===== src/rtl/dram_cmd_seq.sv =====
// Single-request DRAM command sequencer: classifies each request against an
// open-row table, then issues PRE/ACT/RD/WR under tRP, tRCD and tCCD timing.
module dram_cmd_seq #(
  parameter int NUM_BG  = 4,
  parameter int NUM_BA  = 4,
  parameter int ROW_W   = 16,
  parameter int COL_W   = 10,
  parameter int T_RP    = 4,
  parameter int T_RCD   = 4,
  parameter int T_CCD_S = 4,
  parameter int T_CCD_L = 6,
  localparam int BG_W   = (NUM_BG > 1) ? $clog2(NUM_BG) : 1,
  localparam int BA_W   = (NUM_BA > 1) ? $clog2(NUM_BA) : 1
) (
  input  logic             clk,
  input  logic             rst_n,
  input  logic             req_valid,
  output logic             req_ready,
  input  logic             req_write,
  input  logic [BG_W-1:0]  req_bg,
  input  logic [BA_W-1:0]  req_ba,
  input  logic [ROW_W-1:0] req_row,
  input  logic [COL_W-1:0] req_col,
  output logic             cmd_valid,
  output logic [2:0]       cmd_op,
  output logic [BG_W-1:0]  cmd_bg,
  output logic [BA_W-1:0]  cmd_ba,
  output logic [ROW_W-1:0] cmd_row,
  output logic [COL_W-1:0] cmd_col,
  output logic [1:0]       policy,
  output logic             done
);

  localparam int IDX_W   = BG_W + BA_W;
  localparam int NUM_ENT = 1 << IDX_W;
  localparam int CNT_W   = 8;
  localparam int COL_SAT = (T_CCD_L > T_RCD) ? T_CCD_L : T_RCD;
  localparam int CMD_SAT = (T_RP > T_RCD) ? T_RP : T_RCD;

  typedef enum logic [2:0] {
    S_IDLE, S_PRE, S_WAIT_RP, S_ACT, S_WAIT_RCD, S_COL_WAIT, S_COL
  } state_e;

  typedef enum logic [2:0] {
    OP_NOP = 3'd0, OP_ACT = 3'd1, OP_PRE = 3'd2, OP_RD = 3'd3, OP_WR = 3'd4
  } op_e;

  typedef enum logic [1:0] {
    POL_NULL = 2'd0, POL_HIT = 2'd1, POL_MISS = 2'd2, POL_EMPTY = 2'd3
  } policy_e;

  state_e             state_q, state_d;
  logic               write_q, write_d;
  logic [BG_W-1:0]    bg_q, bg_d;
  logic [BA_W-1:0]    ba_q, ba_d;
  logic [ROW_W-1:0]   row_q, row_d;
  logic [COL_W-1:0]   col_q, col_d;
  logic [NUM_ENT-1:0] open_vld_q, open_vld_d;
  logic [ROW_W-1:0]   open_row_q [NUM_ENT];
  logic [ROW_W-1:0]   open_row_d [NUM_ENT];
  logic [CNT_W-1:0]   col_age_q, col_age_d, col_age_nx;
  logic [BG_W-1:0]    last_bg_q, last_bg_d;
  logic [CNT_W-1:0]   cmd_age_q, cmd_age_d, cmd_age_nx;

  logic               req_ready_q, req_ready_d;
  logic               cmd_valid_q, cmd_valid_d;
  op_e                cmd_op_q, cmd_op_d;
  logic [BG_W-1:0]    cmd_bg_q, cmd_bg_d;
  logic [BA_W-1:0]    cmd_ba_q, cmd_ba_d;
  logic [ROW_W-1:0]   cmd_row_q, cmd_row_d;
  logic [COL_W-1:0]   cmd_col_q, cmd_col_d;
  policy_e            policy_q, policy_d, cls;
  logic               done_q, done_d;

  logic               accept, ccd_ok, rp_ok, rcd_ok, tgt_write;
  logic [BG_W-1:0]    tgt_bg;
  logic [BA_W-1:0]    tgt_ba;
  logic [ROW_W-1:0]   tgt_row;
  logic [COL_W-1:0]   tgt_col;
  logic [IDX_W-1:0]   tgt_idx, cur_idx;

  // NOTE: every always_comb output gets a default before any branch so no
  // path leaves it unassigned; otherwise synthesis infers a latch.
  always_comb begin
    accept = req_valid && req_ready_q;

    // In IDLE the live request is the target; afterwards the captured copy.
    tgt_write = (state_q == S_IDLE) ? req_write : write_q;
    tgt_bg    = (state_q == S_IDLE) ? req_bg    : bg_q;
    tgt_ba    = (state_q == S_IDLE) ? req_ba    : ba_q;
    tgt_row   = (state_q == S_IDLE) ? req_row   : row_q;
    tgt_col   = (state_q == S_IDLE) ? req_col   : col_q;
    tgt_idx   = {tgt_bg, tgt_ba};
    cur_idx   = {bg_q, ba_q};

    if (!open_vld_q[tgt_idx])             cls = POL_EMPTY;
    else if (open_row_q[tgt_idx] == tgt_row) cls = POL_HIT;
    else                                  cls = POL_MISS;

    // Ages as they will read in the next cycle, which is the candidate issue slot.
    col_age_nx = (col_age_q >= CNT_W'(COL_SAT)) ? CNT_W'(COL_SAT) : col_age_q + CNT_W'(1);
    cmd_age_nx = (cmd_age_q >= CNT_W'(CMD_SAT)) ? CNT_W'(CMD_SAT) : cmd_age_q + CNT_W'(1);
    ccd_ok = col_age_nx >= ((tgt_bg == last_bg_q) ? CNT_W'(T_CCD_L) : CNT_W'(T_CCD_S));
    rp_ok  = cmd_age_nx >= CNT_W'(T_RP);
    rcd_ok = cmd_age_nx >= CNT_W'(T_RCD);

    state_d = state_q;
    unique case (state_q)
      S_IDLE: begin
        if (accept) begin
          unique case (cls)
            POL_MISS:  state_d = S_PRE;
            POL_EMPTY: state_d = S_ACT;
            default:   state_d = ccd_ok ? S_COL : S_COL_WAIT;
          endcase
        end
      end
      S_PRE, S_WAIT_RP:       state_d = rp_ok ? S_ACT : S_WAIT_RP;
      S_ACT, S_WAIT_RCD: begin
        if (!rcd_ok)     state_d = S_WAIT_RCD;
        else if (ccd_ok) state_d = S_COL;
        else             state_d = S_COL_WAIT;
      end
      S_COL_WAIT:             state_d = ccd_ok ? S_COL : S_COL_WAIT;
      S_COL:                  state_d = S_IDLE;
      default:                state_d = S_IDLE;
    endcase

    write_d = accept ? req_write : write_q;
    bg_d    = accept ? req_bg    : bg_q;
    ba_d    = accept ? req_ba    : ba_q;
    row_d   = accept ? req_row   : row_q;
    col_d   = accept ? req_col   : col_q;

    open_vld_d = open_vld_q;
    open_row_d = open_row_q;
    if (state_q == S_PRE) open_vld_d[cur_idx] = 1'b0;
    if (state_q == S_ACT) begin
      open_vld_d[cur_idx] = 1'b1;
      open_row_d[cur_idx] = row_q;
    end

    col_age_d = (state_d == S_COL) ? '0 : col_age_nx;
    last_bg_d = (state_d == S_COL) ? tgt_bg : last_bg_q;
    cmd_age_d = (state_d == S_PRE || state_d == S_ACT) ? '0 : cmd_age_nx;

    // Outputs are decoded from the next state so they line up with it when registered.
    cmd_valid_d = 1'b0;
    cmd_op_d    = OP_NOP;
    cmd_bg_d    = '0;
    cmd_ba_d    = '0;
    cmd_row_d   = '0;
    cmd_col_d   = '0;
    unique case (state_d)
      S_PRE: begin
        cmd_valid_d = 1'b1; cmd_op_d = OP_PRE; cmd_bg_d = tgt_bg; cmd_ba_d = tgt_ba;
      end
      S_ACT: begin
        cmd_valid_d = 1'b1; cmd_op_d = OP_ACT; cmd_bg_d = tgt_bg; cmd_ba_d = tgt_ba;
        cmd_row_d   = tgt_row;
      end
      S_COL: begin
        cmd_valid_d = 1'b1; cmd_op_d = tgt_write ? OP_WR : OP_RD;
        cmd_bg_d    = tgt_bg; cmd_ba_d = tgt_ba; cmd_col_d = tgt_col;
      end
      default: ;
    endcase
    policy_d    = accept ? cls : policy_q;
    done_d      = (state_d == S_COL);
    req_ready_d = (state_d == S_IDLE);
  end

  // NOTE: sequential state uses non-blocking assignments so every flop samples
  // pre-edge values regardless of statement order.
  always_ff @(posedge clk or negedge rst_n) begin
    if (!rst_n) begin
      state_q     <= S_IDLE;
      write_q     <= 1'b0;
      bg_q        <= '0;
      ba_q        <= '0;
      row_q       <= '0;
      col_q       <= '0;
      open_vld_q  <= '0;
      col_age_q   <= CNT_W'(COL_SAT);
      last_bg_q   <= '0;
      cmd_age_q   <= CNT_W'(CMD_SAT);
      req_ready_q <= 1'b0;
      cmd_valid_q <= 1'b0;
      cmd_op_q    <= OP_NOP;
      cmd_bg_q    <= '0;
      cmd_ba_q    <= '0;
      cmd_row_q   <= '0;
      cmd_col_q   <= '0;
      policy_q    <= POL_NULL;
      done_q      <= 1'b0;
    end else begin
      state_q     <= state_d;
      write_q     <= write_d;
      bg_q        <= bg_d;
      ba_q        <= ba_d;
      row_q       <= row_d;
      col_q       <= col_d;
      open_vld_q  <= open_vld_d;
      col_age_q   <= col_age_d;
      last_bg_q   <= last_bg_d;
      cmd_age_q   <= cmd_age_d;
      req_ready_q <= req_ready_d;
      cmd_valid_q <= cmd_valid_d;
      cmd_op_q    <= cmd_op_d;
      cmd_bg_q    <= cmd_bg_d;
      cmd_ba_q    <= cmd_ba_d;
      cmd_row_q   <= cmd_row_d;
      cmd_col_q   <= cmd_col_d;
      policy_q    <= policy_d;
      done_q      <= done_d;
    end
  end

  // NOTE: row storage has no reset; the valid bits alone decide whether a row
  // is meaningful, which keeps the table a plain RAM-style array.
  always_ff @(posedge clk) begin
    open_row_q <= open_row_d;
  end

  assign req_ready = req_ready_q;
  assign cmd_valid = cmd_valid_q;
  assign cmd_op    = cmd_op_q;
  assign cmd_bg    = cmd_bg_q;
  assign cmd_ba    = cmd_ba_q;
  assign cmd_row   = cmd_row_q;
  assign cmd_col   = cmd_col_q;
  assign policy    = policy_q;
  assign done      = done_q;

endmodule


===== config.mk =====
export PLATFORM = asap7
export DESIGN_NAME = dram_cmd_seq
export DESIGN_NICKNAME = d
export VERILOG_FILES = /design/src/rtl/dram_cmd_seq.sv
export SDC_FILE = /design/constraint.sdc
export NUM_CORES = 1
export LEC_CHECK = 0
export BUFFER_PORTS_ARGS = -buffer_cell BUFx2_ASAP7_75t_R
export CAP_MARGIN = 5
export CORE_UTILIZATION = 50
export CORNER = TC
export CTS_BUF_LIST = BUFx4_ASAP7_75t_R BUFx8_ASAP7_75t_R
export DETAILED_ROUTE_END_ITERATION = 12
export PLACE_DENSITY_LB_ADDON = 0.3
export SLEW_MARGIN = 20
export SYNTH_ARGS = -nofsm -noshare
export SYNTH_HDL_FRONTEND = slang
export SYNTH_SLANG_ARGS = --single-unit

===== constraint.sdc =====
# times in ps, capacitances in fF
create_clock -name clk -period 790 [get_ports clk]
set_input_delay 197.5 -clock clk [delete_from_list [all_inputs] [get_ports clk]]
set_output_delay 197.5 -clock clk [all_outputs]
set_load 1 [all_outputs]

After elaboration in Yosys (flattened, before gate mapping)
Cells that the tools add are included.

$add $sub $neg: 2. Multipliers: 0. Div/mod/pow operators: 0. Order comparisons: 10. Eq/ne operators: 12. Shift operators: 0. Multiplexer cells: 37. Bitwise logic cells: 5. Reductions and logical operators: 9.

Operator list (number): $bwmux W256 (1); $mux W16 (7); $bmux W16 S4 (1); $demux W16 S4 (1); $mux W8 (4); $ge A8 B3 Y1 const B (3); $mux W10 (2); $mux W2 (9); $add A8 B1 Y8 const B (2); $and A16 B16 Y16 (1); $eq A16 B16 Y1 (1); $not A16 Y16 (1); $or A16 B16 Y16 (1); $pmux W3 S4 (1); $ge A5 B5 Y1 const B (2); $lt A4 B5 Y1 const B (2); $not A4 Y5 (2); $eq A3 B2 Y1 const B (3); $eq A3 B3 Y1 const B (3); $pmux W3 S3 (1); $ge A8 B3 Y1 (1); $eq A3 B1 Y1 const B (2); $logic_not A3 Y1 (2); $mux W3 (2); other kinds (12) (20).

Flip-flop bits (word level): 362. Bits in latches: 0. Memory bits (writable): 0. ROM bits: 0. Bits of input ports: 34. Word-level logic and storage cells: 110. Memories kept: 0.

Longest topological paths before layout
Gate-level depths: netlist of run 1.

Word-level depth: 16. Mapped depth: 16.

Worst setup path after synthesis of run 1
OpenSTA, ideal clock, no wires.

Kind: input-to-reg. Start: in req_ba[0]. End: reg cmd_op_q[1] (netlist: cmd_op[1]). Data arrival time: 622.6 ps. Required time: 769.0 ps. Setup slack: 146.4 ps. Stages: 14. Cells stage by stage: BUFx3 -> BUFx2 -> BUFx2 -> AND3x1 -> OR4x1 -> AO22x1 -> NAND3x1 -> AND5x1 -> AND4x1 -> AND4x2 -> AO21x1 -> AND3x4 -> BUFx3 -> AO32x2.

Word-level cells in the longest chain between the ends: 14.

Ends and longest elaborated chain: start, declared (RTL line 21) `input logic [BA_W-1:0] req_ba,`; $mux W2 * (RTL line 90) `tgt_ba = (state_q == S_IDLE) ? req_ba : ba_q;`; $not A4 Y5 (not written as such) (RTL line 97) `else if (open_row_q[tgt_idx] == tgt_row) cls = POL_HIT;`; $bmux W16 S4 (RTL line 97); $mux W16 (not written as such) (2 in a row) (RTL line 97); $eq A16 B16 Y1 (RTL line 97); $mux W2 (RTL line 97); $mux W2 * (RTL line 96) `if (!open_vld_q[tgt_idx]) cls = POL_EMPTY;`; $eq A2 B2 Y1 (RTL line 111) `unique case (cls)`; $pmux W3 S2 * (RTL line 111); $mux W3 * (RTL line 110) `if (accept) begin`; $pmux W3 S4 * (RTL line 108) `unique case (state_q)`; $eq A3 B3 Y1 (tied with other cells) (RTL line 154) `unique case (state_d)`; $pmux W3 S3 * (RTL line 154); via cmd_op_d[1] (RTL line 67) `op_e cmd_op_q, cmd_op_d;`; end signal, assigned (RTL line 209) `cmd_op_q <= cmd_op_d;`; end, declared (RTL line 67).

The timed path passes the listed nets; every way through them passes the cells marked *. The select of a mux whose other input is x is not followed. A chain may end at the register's enable or synchronous reset.

Worst setup path after layout of run 1
Start: reg state_q[0]. End: reg cmd_op_q[1] (netlist: cmd_op[1]).

Word-level cells in the longest chain between the ends: 15.

Ends and longest elaborated chain: start, declared (RTL line 52) `state_e state_q, state_d;`; start signal, assigned (RTL line 197) `state_q <= state_d;`; $logic_not A3 Y1; $mux W2, on equally long branches (RTL line 90, 89); $not A4 Y5 (not written as such) (RTL line 97); $bmux W16 S4 (RTL line 97); $mux W16 (not written as such) (2 in a row) (RTL line 97); $eq A16 B16 Y1 (RTL line 97); $mux W2 (RTL line 97); $mux W2 (RTL line 96); $eq A2 B2 Y1 (RTL line 111); $pmux W3 S2 (RTL line 111); $mux W3 (RTL line 110); $pmux W3 S4 (RTL line 108); $eq A3 B3 Y1 (tied with other cells) (RTL line 154); $pmux W3 S3 * (RTL line 154); via cmd_op_d[1] (RTL line 67).

Marks and branches as above.

==> impl_metrics.yaml, run 1 <==
run_status:
  run_status: "complete, no violations"
power_and_ir_drop:
  pwr-share-comb: 0.469
  pwr-share-seq: 0.374
  share_clk_of_total_power: 0.157
  cellPowerDensity_nw_per_um2: 10100
  p_int_mw: 1.75
  netSwitchingFraction: 0.410
  cellLeakagePower_nw: 242
  total_switching_power_mw: 1.22
  ir_worst_vdd_v: 0.00349
min_path:
  hp-class: "flip-flop to flip-flop"
  worstHoldPathCells: 1
detailed_routing:
  vias: 20900
  post-route-drc-count: 0
  wire_per_inst_um: 2.90
  first_iter_violations: 580
  drt_wl_total_mm: 6.89
  firstDrtPassIters: 4
  postRouteAntennaNets: 0
  route.detailed.vias_per_inst: 8.79
synthesis:
  ys_types: 47
  post_synthesis_compound_gate_area_fraction: 0.270
  synth-simple-area-share: 0.249
  synth_cells: 2123
  yosysSeqAreaShare: 0.398
  netlist.area_leader.share: 0.268
  synth_comb_area_leader: "compound AO/OA/AOI/OAI gates"
  top_count_cell_post_synth: "AND3x1"
  cell_area_after_technology_mapping_um2: 279
  number_of_flip_flops_and_latches_in_the_synthesized_netlist: 352
  ys.warnings.count: 1
  async_reset_ff_frac: 0.273
  xor_xnor_share_of_the_synthesized_area: 0.00241
  synth.area.top_cells: "DFFHQNx1 (27%), DFFASRHQNx1 (13%), AND3x1 (12%)"
  synth-adder-area-share: 0
  post_synth.cell_area_avg_um2: 0.131
  postSynth.topFlopCell: "DFFHQNx1"
  synthDominantAreaCellType: "DFFHQNx1"
  yosys-top-cells-count: "AND3x1 (378), AOI21x1 (257), DFFHQNx1 (256)"
grt:
  grt_pass1_vias: 17900
  global_route.usage.total: 0.124
  globalRoute.totalOverflow: 0
  grt_max_degree: 96
  grt_first_pass_wirelength_mm: 10.3
cells_and_area:
  final_core_util: 0.529
  count_of_antenna_diodes_in_the_layout: 0
  fin_area_um2: 293
  final.fill_count: 2728
  synthToLayoutAreaGrowth_pct: 4.97
  design.final.nets: 2203
  final_layout_size_suffix_gt1_frac: 0.199
floorplanning:
  io-pin-count: 72
  die-area_um2: 656
  start_util: 0.504
  num_rows: 87
  die-height_um: 25.6
  placeableCoreArea_um2: 553
  die_width_um: 25.6
timing:
  timing.fmax_mhz: 1390
  maximum_clock_skew_at_final_layout_ps: 5.52
  fin_setup_tns_ps: 0
  drv_slew: 0
  slew_headroom: 0.172
  slew_at_the_pin_closest_to_its_max_slew_limit_ps: 265
  hold_viol_final: 0
  final_min_period_over_clock_period: 0.910
  setup_viol: 0
  time_the_worst_path_needs_with_i_o_delays_and_setup_ps: 719
  rsz_0062_raised_after_global_routing: "no"
clocking:
  cts_repair_resize_count: 0
  number_of_buffers_created_by_cts: 42
  clk_root_buffer_cell: "BUFx8"
  cts_tree: "built"
  clk-insertion-delay-late_ps: 87
  postCtsSetupBuffers: 0
  clock_sinks: 352
  hold_buffers: 0
  clk_transition_reported_paths_ps: 16
  cts-root-to-sink-buffers: 3
  htree_num_levels: 2
placed_design:
  dp_area_um2: 281
  numPortBuffers: 71
  hpwlAfterDp_mm: 4.50
  gpl.final_weighted_congestion: 0.583
critical_path:
  timing.critical_path.to_type: "flip-flop"
  arrival_ps: 799
  worst-path-max-fanout: 19
  criticalPathCategory: "flip-flop to flip-flop"
  r2r.worst_path.cells: 11
  critPathRequiredTime_ps: 870
  cp-start-kind: "flip-flop"
run:
  drv.max_cap_violation_count: 0
metal layers:
metal	part of all wire	wire (um)	GRT usage
M2	0.37	2540	0.304
M3	0.50	3430	0.255
M4	0.12	826	0.0291
M5	0.015	104	0.0172
M6	0	0	0
M7	0	0	0
through the flow:
stage / power (mW) / setup slack (ps) / hold slack, ps / cells
global placement: 2.48 / 72.5 / 51.6 / 2299
global route: 3.05 / 53.7 / 53.3 / 2376
CTS: 2.94 / 82.0 / 52.4 / 2376
finish: 2.96 / 71.3 / 52.2 / 2376
detailed placement: 2.49 / 67.2 / 52.2 / 2299
floorplan: 2.33 / 146 / 50.5 / 2218
layout make-up:
class	instances	area (um^2)	area share
clock inverter	5	0.277	0.000947
inverter	124	5.45	0.0186
sequential	352	111	0.379
clock buffer	72	11.4	0.0388
multi-input combinational	1433	145	0.496
tap	174	5.07	0.0173
timing repair buffer	120	9.96	0.0340
tie	96	4.20	0.0143
cell families (layout without fill, tap and decap cells):
family,count (synthesis),after routing
flops,352,352
simple gates,764,764
other cells,1,96
xor+xnor,4,4
compound gates,665,665
buf+inv,337,321
power groups by stage:
stage	Combinational, mW	Clock [mW]	Sequential, mW
after floorplan	1.30	0	1.03
after global placement	1.36	0	1.12
after detailed placement	1.37	0	1.12
after CTS	1.38	0.464	1.11
after global routing	1.44	0.483	1.12
final	1.39	0.464	1.11
path summary, 6_finish.rpt:
check	slack, ps	from	end
min in group asynchronous	121	rst_n	open_vld_q[6]
worst max-delay path	71	state_q[0]	cmd_op[1]
max in group asynchronous	501	rst_n	row_q[5]
worst min register to register	52	open_row_q[23]	open_row_q[23]
worst min-delay path	52	open_row_q[23]	open_row_q[23]
worst max register to register	71	state_q[0]	cmd_op[1]
placed cells by master, fill, tap and decap left out, types with 17 or more instances in the layout:
master | Yosys | routed
BUFx4 | 0 | 17
AO21x1 | 162 | 162
BUFx3 | 19 | 44
OA211x2 | 121 | 121
DFFHQNx1 | 256 | 256
OA21x2 | 34 | 34
BUFx2 | 176 | 69
TIEHIx1 | 1 | 96
DFFASRHQNx1 | 96 | 96
NAND2x1 | 149 | 149
NOR2x1 | 57 | 57
AND2x2 | 54 | 54
INVx1 | 123 | 123
OR4x1 | 66 | 66
AO22x1 | 27 | 27
AOI21x1 | 257 | 257
AOI211x1 | 17 | 17
BUFx8 | 0 | 55
AND3x1 | 378 | 378
OR3x1 | 19 | 19
sequential cells by signal (all words and copies together) (netlist names), 3 cells and up:
signal	flops
open_vld_q	16
col_q	10
cmd_age_q	3
state_q	3
col_age_q	3
cmd_col	10
cmd_op	3
cmd_row	16
open_row_q	256
row_q	16
worst max-delay path, cell delays in order, from the launching register on:
cell         delay, ps
DFFASRHQNx1        101
NAND3x1            109
AOI21x1             96
AND2x2              66
AO22x1              37
OA211x2             33
AOI211x1            17
AND5x1              48
AND4x2              50
AND2x4              28
AOI211x1            54
AO32x2              58
(Power assumes the default switching activity.)
==> run 2, diff against run 1 <==
- clock period: 790 -> 713 ps (I/O delays scaled with it)
==> impl_metrics.yaml, run 2 (synthesis results as in run 1) <==
critical_path:
  arrival_ps: 700
  slowest_delay_ps: 66
  crit_chain: "NAND3x1, BUFx6f, OAI21x1, BUFx6f, AO21x1, AO22x1, NAND3x1, AND5x1, AND4x1, AND4x2, AND2x4, AOI211x1, AO32x2"
  critPathRequiredTime_ps: 795
  rrSetupSlack_ps: 95
  cp-start-kind: "flip-flop"
  worst_reg2reg_path_startpoint: "state_q[0]"
  critical_path_buf_inv_count: 2
  critPathTopFamily: "simple AND/OR/NAND/NOR gates"
  r2r.worst_path.cells: 13
  timing.critical_path.to_type: "flip-flop"
  crit_slowest_cell: "DFFASRHQNx1"
  r2r-end: "cmd_op[1]"
  worst-path-max-fanout: 60
  criticalPathCategory: "flip-flop to flip-flop"
placed_design:
  gpl.final_weighted_congestion: 0.596
  hpwlAfterDp_mm: 4.52
  numPortBuffers: 71
floorplanning:
  start_util: 0.504
  placeableCoreArea_um2: 553
  io-pin-count: 72
  die_width_um: 25.6
  die-height_um: 25.6
  die-area_um2: 656
  num_rows: 87
detailed_routing:
  wl_m3_mm: 3.39
  wire_per_inst_um: 2.91
  wl_m4_um: 904
  route.detailed.vias_per_inst: 8.74
  first_iter_violations: 507
  wirelength_m2_mm: 2.53
  postRouteAntennaNets: 0
  vias: 20900
  drt_wl_total_mm: 6.95
  post-route-drc-count: 0
  firstDrtPassIters: 4
timing:
  setup_viol: 0
  hold_viol_final: 0
  drv_slew: 0
  final_min_period_over_clock_period: 0.866
  fin_setup_tns_ps: 0
  final.hold.worst_slack_ps: 52.2
  time_the_worst_path_needs_with_i_o_delays_and_setup_ps: 618
  slew_at_the_pin_closest_to_its_max_slew_limit_ps: 209
  rsz_0062_raised_after_global_routing: "no"
  slew_headroom: 0.347
  timing.fmax_mhz: 1620
  maximum_clock_skew_at_final_layout_ps: 6.88
cells_and_area:
  synthToLayoutAreaGrowth_pct: 5.73
  count_of_antenna_diodes_in_the_layout: 0
  max_flop_register: "open_row_q"
  mostFrequentLayoutCells: "AND3x1 (378), AOI21x1 (257), DFFHQNx1 (256)"
  layout_commonest_cell: "AND3x1"
  final_layout_size_suffix_gt1_frac: 0.206
  largest_register_ff_count: 256
  design.final.nets: 2217
clocking:
  htree_num_levels: 2
  clk_transition_reported_paths_ps: 16
  hold_buffers: 0
  cts_repair_resize_count: 0
  clk-insertion-delay-late_ps: 89
  cts-root-to-sink-buffers: 3
  postCtsSetupBuffers: 0
  cts_tree: "built"
  clock_sinks: 352
  number_of_buffers_created_by_cts: 43
  clk_root_buffer_cell: "BUFx8"
grt:
  global_route.usage.total: 0.126
  globalRoute.totalOverflow: 0
  grt_pass1_vias: 18000
  grt_first_pass_wirelength_mm: 10.4
  grt_max_degree: 99
run:
  drv.max_cap_violation_count: 0
min_path:
  hp-class: "flip-flop to flip-flop"
  worstHoldStart: "open_row_q[33]"
  worstHoldPathCells: 1
  hold_path_end: "open_row_q[33]"
run_status:
  run_status: "complete, no violations"
power_and_ir_drop:
  cellPowerDensity_nw_per_um2: 11200
  cellLeakagePower_nw: 247
  ir_worst_vdd_v: 0.00457
==> run 2: cell types whose count changed in the layout (fill, tap and decap cells not counted), moves of 3 or more <==
cell / previous run / this run
BUFx4: 17 / 9
BUFx6f: 6 / 19
INVx3: 0 / 4
INVx4: 0 / 3
INVx2: 6 / 10
==> run 2: area by class of cell <==
class | count | area, um^2
fillers | 2713 | 258
multi-input cells | 1433 | 145
flip-flops and latches | 352 | 111
repair buffers | 133 | 12.0
clock buffers | 65 | 10.7
inverters | 124 | 5.45
well taps | 174 | 5.07
tie cells | 96 | 4.20
clock inverters | 15 | 1.02
==> run 2: worst max-delay path by stage <==
stage,startpoint,to,slack [ps],cells after the start
after global routing,ba_q[0],cmd_op[1],78,12
after detailed placement,req_bg[0],cmd_op[1],37,12
after global placement,req_bg[0],cmd_op[1],41,12
after floorplan,req_ba[0],cmd_op[1],89,14
final,state_q[0],cmd_op[1],95,13
after CTS,state_q[0],cmd_op[1],101,13
==> run 2: report_power, final <==
group	switching, mW	leakage [nW]	internal [mW]
Combinational	0.880	160	0.684
Clock	0.223	15.5	0.293
Sequential	0.260	71.7	0.963
==> run 2: per-stage QoR <==
stage	utilization	cells	worst slack (ps)	instance area, um^2	power (mW)
6_report	0.533	2392	95.3	295	3.30
5_1_grt	0.533	2392	78.2	295	3.39
4_1_cts	0.531	2386	101	294	3.28
3_5_place_dp	0.510	2306	36.7	282	2.78
3_3_place_gp	0.510	2306	40.7	282	2.76
2_1_floorplan	-	2218	88.7	283	2.58
==> run 2: layer usage <==
metal | vias to the layer above | GRT usage | part of all wire
M1 | 7559 | - | -
M5 | 0 | 0.0186 | 0.017
M6 | 0 | 0 | 0
M2 | 11600 | 0.310 | 0.36
M3 | 1625 | 0.255 | 0.49
M7 | - | 0 | 0
M4 | 131 | 0.0319 | 0.13
==> run 2: worst reg2reg max path, stage delays in order (launching register included) <==
cell and delay, ps:
DFFASRHQNx1 66, NAND3x1 50, BUFx6f 43, OAI21x1 46, BUFx6f 45, AO21x1 41, AO22x1 32, NAND3x1 22
AND5x1 41, AND4x1 35, AND4x2 50, AND2x4 29, AOI211x1 55, AO32x2 58
==> run 3, diff against run 2 <==
- PLACE_DENSITY_LB_ADDON: 0.3 -> 0.08
- RECOVER_POWER: not set -> 25
==> impl_metrics.yaml, run 3 (synthesis results as in run 1) <==
run_status:
  run_status: "complete, no violations"
detailed_routing:
  vias: 21100
  postRouteAntennaNets: 0
  wire_per_inst_um: 3.09
  first_iter_violations: 576
  drt_wl_total_mm: 7.37
  route.detailed.vias_per_inst: 8.83
  firstDrtPassIters: 4
  post-route-drc-count: 0
floorplanning:
  die-height_um: 25.6
  die-area_um2: 656
  io-pin-count: 72
  start_util: 0.504
  placeableCoreArea_um2: 553
  num_rows: 87
  die_width_um: 25.6
critical_path:
  worst_reg2reg_path_startpoint: "state_q[1]"
  cp-start-kind: "flip-flop"
  crit_slowest_cell: "DFFASRHQNx1"
  r2r-end: "cmd_op[1]"
  crit_chain: "NAND3x1, BUFx3, BUFx10, AND3x1, OR4x1, AO22x1, NAND3x1, AND5x1, AND4x1, AND4x2, AND2x4, AOI211x1, AO32x2"
  crit_path_frequent_cell: "NAND3x1"
  critPathTopFamily: "simple AND/OR/NAND/NOR gates"
  slowest_delay_ps: 88
  r2r.worst_path.cells: 13
  critPathRequiredTime_ps: 794
  criticalPathCategory: "flip-flop to flip-flop"
  arrival_ps: 734
  rrSetupSlack_ps: 60
  worst-path-max-fanout: 67
  critical_path_buf_inv_count: 2
  timing.critical_path.to_type: "flip-flop"
min_path:
  worstHoldStart: "open_row_q[92]"
  hp-class: "flip-flop to flip-flop"
  worstHoldPathCells: 1
  hold_path_end: "open_row_q[92]"
grt:
  global_route.usage.total: 0.134
  grt_pass1_vias: 18300
  grt_max_degree: 96
  grt_first_pass_wirelength_mm: 10.9
  globalRoute.totalOverflow: 0
timing:
  hold_viol_final: 0
  setup_viol: 0
  rsz_0062_raised_after_global_routing: "no"
  maximum_clock_skew_at_final_layout_ps: 6.19
  finalWorstSetupSlack_ps: 59.5
  time_the_worst_path_needs_with_i_o_delays_and_setup_ps: 653
  fin_setup_tns_ps: 0
  drv_slew: 0
  timing.fmax_mhz: 1530
  slew_headroom: 0.0980
  final_min_period_over_clock_period: 0.917
  slew_at_the_pin_closest_to_its_max_slew_limit_ps: 289
cells_and_area:
  layout_commonest_cell: "AND3x1"
  design.final.nets: 2217
  fin_area_um2: 294
  largest_register_ff_count: 256
  count_of_antenna_diodes_in_the_layout: 0
  mostFrequentLayoutCells: "AND3x1 (378), AOI21x1 (257), DFFHQNx1 (256)"
  synthToLayoutAreaGrowth_pct: 5.41
  max_flop_register: "open_row_q"
  final_layout_size_suffix_gt1_frac: 0.204
power_and_ir_drop:
  share_clk_of_total_power: 0.155
  pwr-share-seq: 0.366
  p_int_mw: 1.94
  cellPowerDensity_nw_per_um2: 11200
  cellLeakagePower_nw: 245
  total_switching_power_mw: 1.36
  pwr-share-comb: 0.479
  design_power_total_mw: 3.31
  ir_worst_vdd_v: 0.00366
  netSwitchingFraction: 0.412
clocking:
  clock_sinks: 352
  htree_num_levels: 2
  clk_root_buffer_cell: "BUFx8"
  hold_buffers: 0
  cts-root-to-sink-buffers: 3
  clk_transition_reported_paths_ps: 16
  postCtsSetupBuffers: 0
  cts_tree: "built"
  cts_repair_resize_count: 0
  number_of_buffers_created_by_cts: 45
  clk-insertion-delay-late_ps: 88
placed_design:
  dpl_worst_slack_ps: 19.4
  hpwlAfterDp_mm: 4.69
  numPortBuffers: 71
  dp_area_um2: 282
  gpl.final_weighted_congestion: 0.573
run:
  drv.max_cap_violation_count: 0
-- run 3: cell count changes in the layout (fill, tap and decap cells not counted) --
cell and change:
BUFx6f -8, BUFx4 +7, BUFx2 +3, BUFx3 +3
INVx2 -3, INVx4 -3, BUFx8 -2, INVx3 -2
-- run 3: layout make-up --
type | count | area [um^2]
flip-flops and latches | 352 | 111
clock buffers | 70 | 11.1
repair buffers | 131 | 11.3
fillers | 2839 | 259
multi-input cells | 1433 | 145
well taps | 174 | 5.07
clock inverters | 7 | 0.437
tie cells | 96 | 4.20
inverters | 124 | 5.45
-- run 3: worst max path at each step --
stage	from	end	slack [ps]	cells after the start
5_1_grt	state_q[1]	cmd_op[1]	42	13
4_1_cts	state_q[1]	cmd_op[1]	69	13
3_5_place_dp	req_bg[0]	cmd_op[1]	19	12
6_report	state_q[1]	cmd_op[1]	60	13
3_3_place_gp	req_bg[0]	cmd_op[1]	24	12
2_1_floorplan	req_ba[0]	cmd_op[1]	89	14
-- run 3: per-layer routing --
layer	vias to the layer above	track usage	wire, um	share of wire
M1	7553	-	-	-
M2	11900	0.338	2880	0.39
M3	1515	0.263	3500	0.47
M4	103	0.0365	880	0.12
M5	0	0.0181	109	0.015
M6	0	0	0	0
M7	-	0	0	0
-- run 3: power by group through the flow --
stage	clock network, mW	registers (mW)	logic (mW)
floorplan	0	1.14	1.44
global placement	0	1.22	1.55
detailed placement	0	1.22	1.56
CTS	0.515	1.21	1.57
global route	0.535	1.22	1.65
finish	0.512	1.21	1.58
-- run 3: through the flow --
step | hold slack (ps) | utilization | instances
after floorplan | 50.5 | - | 2218
after global placement | 51.7 | 0.510 | 2308
after detailed placement | 52.2 | 0.510 | 2308
after CTS | 52.3 | 0.531 | 2385
after global routing | 53.9 | 0.531 | 2387
final | 52.4 | 0.531 | 2387
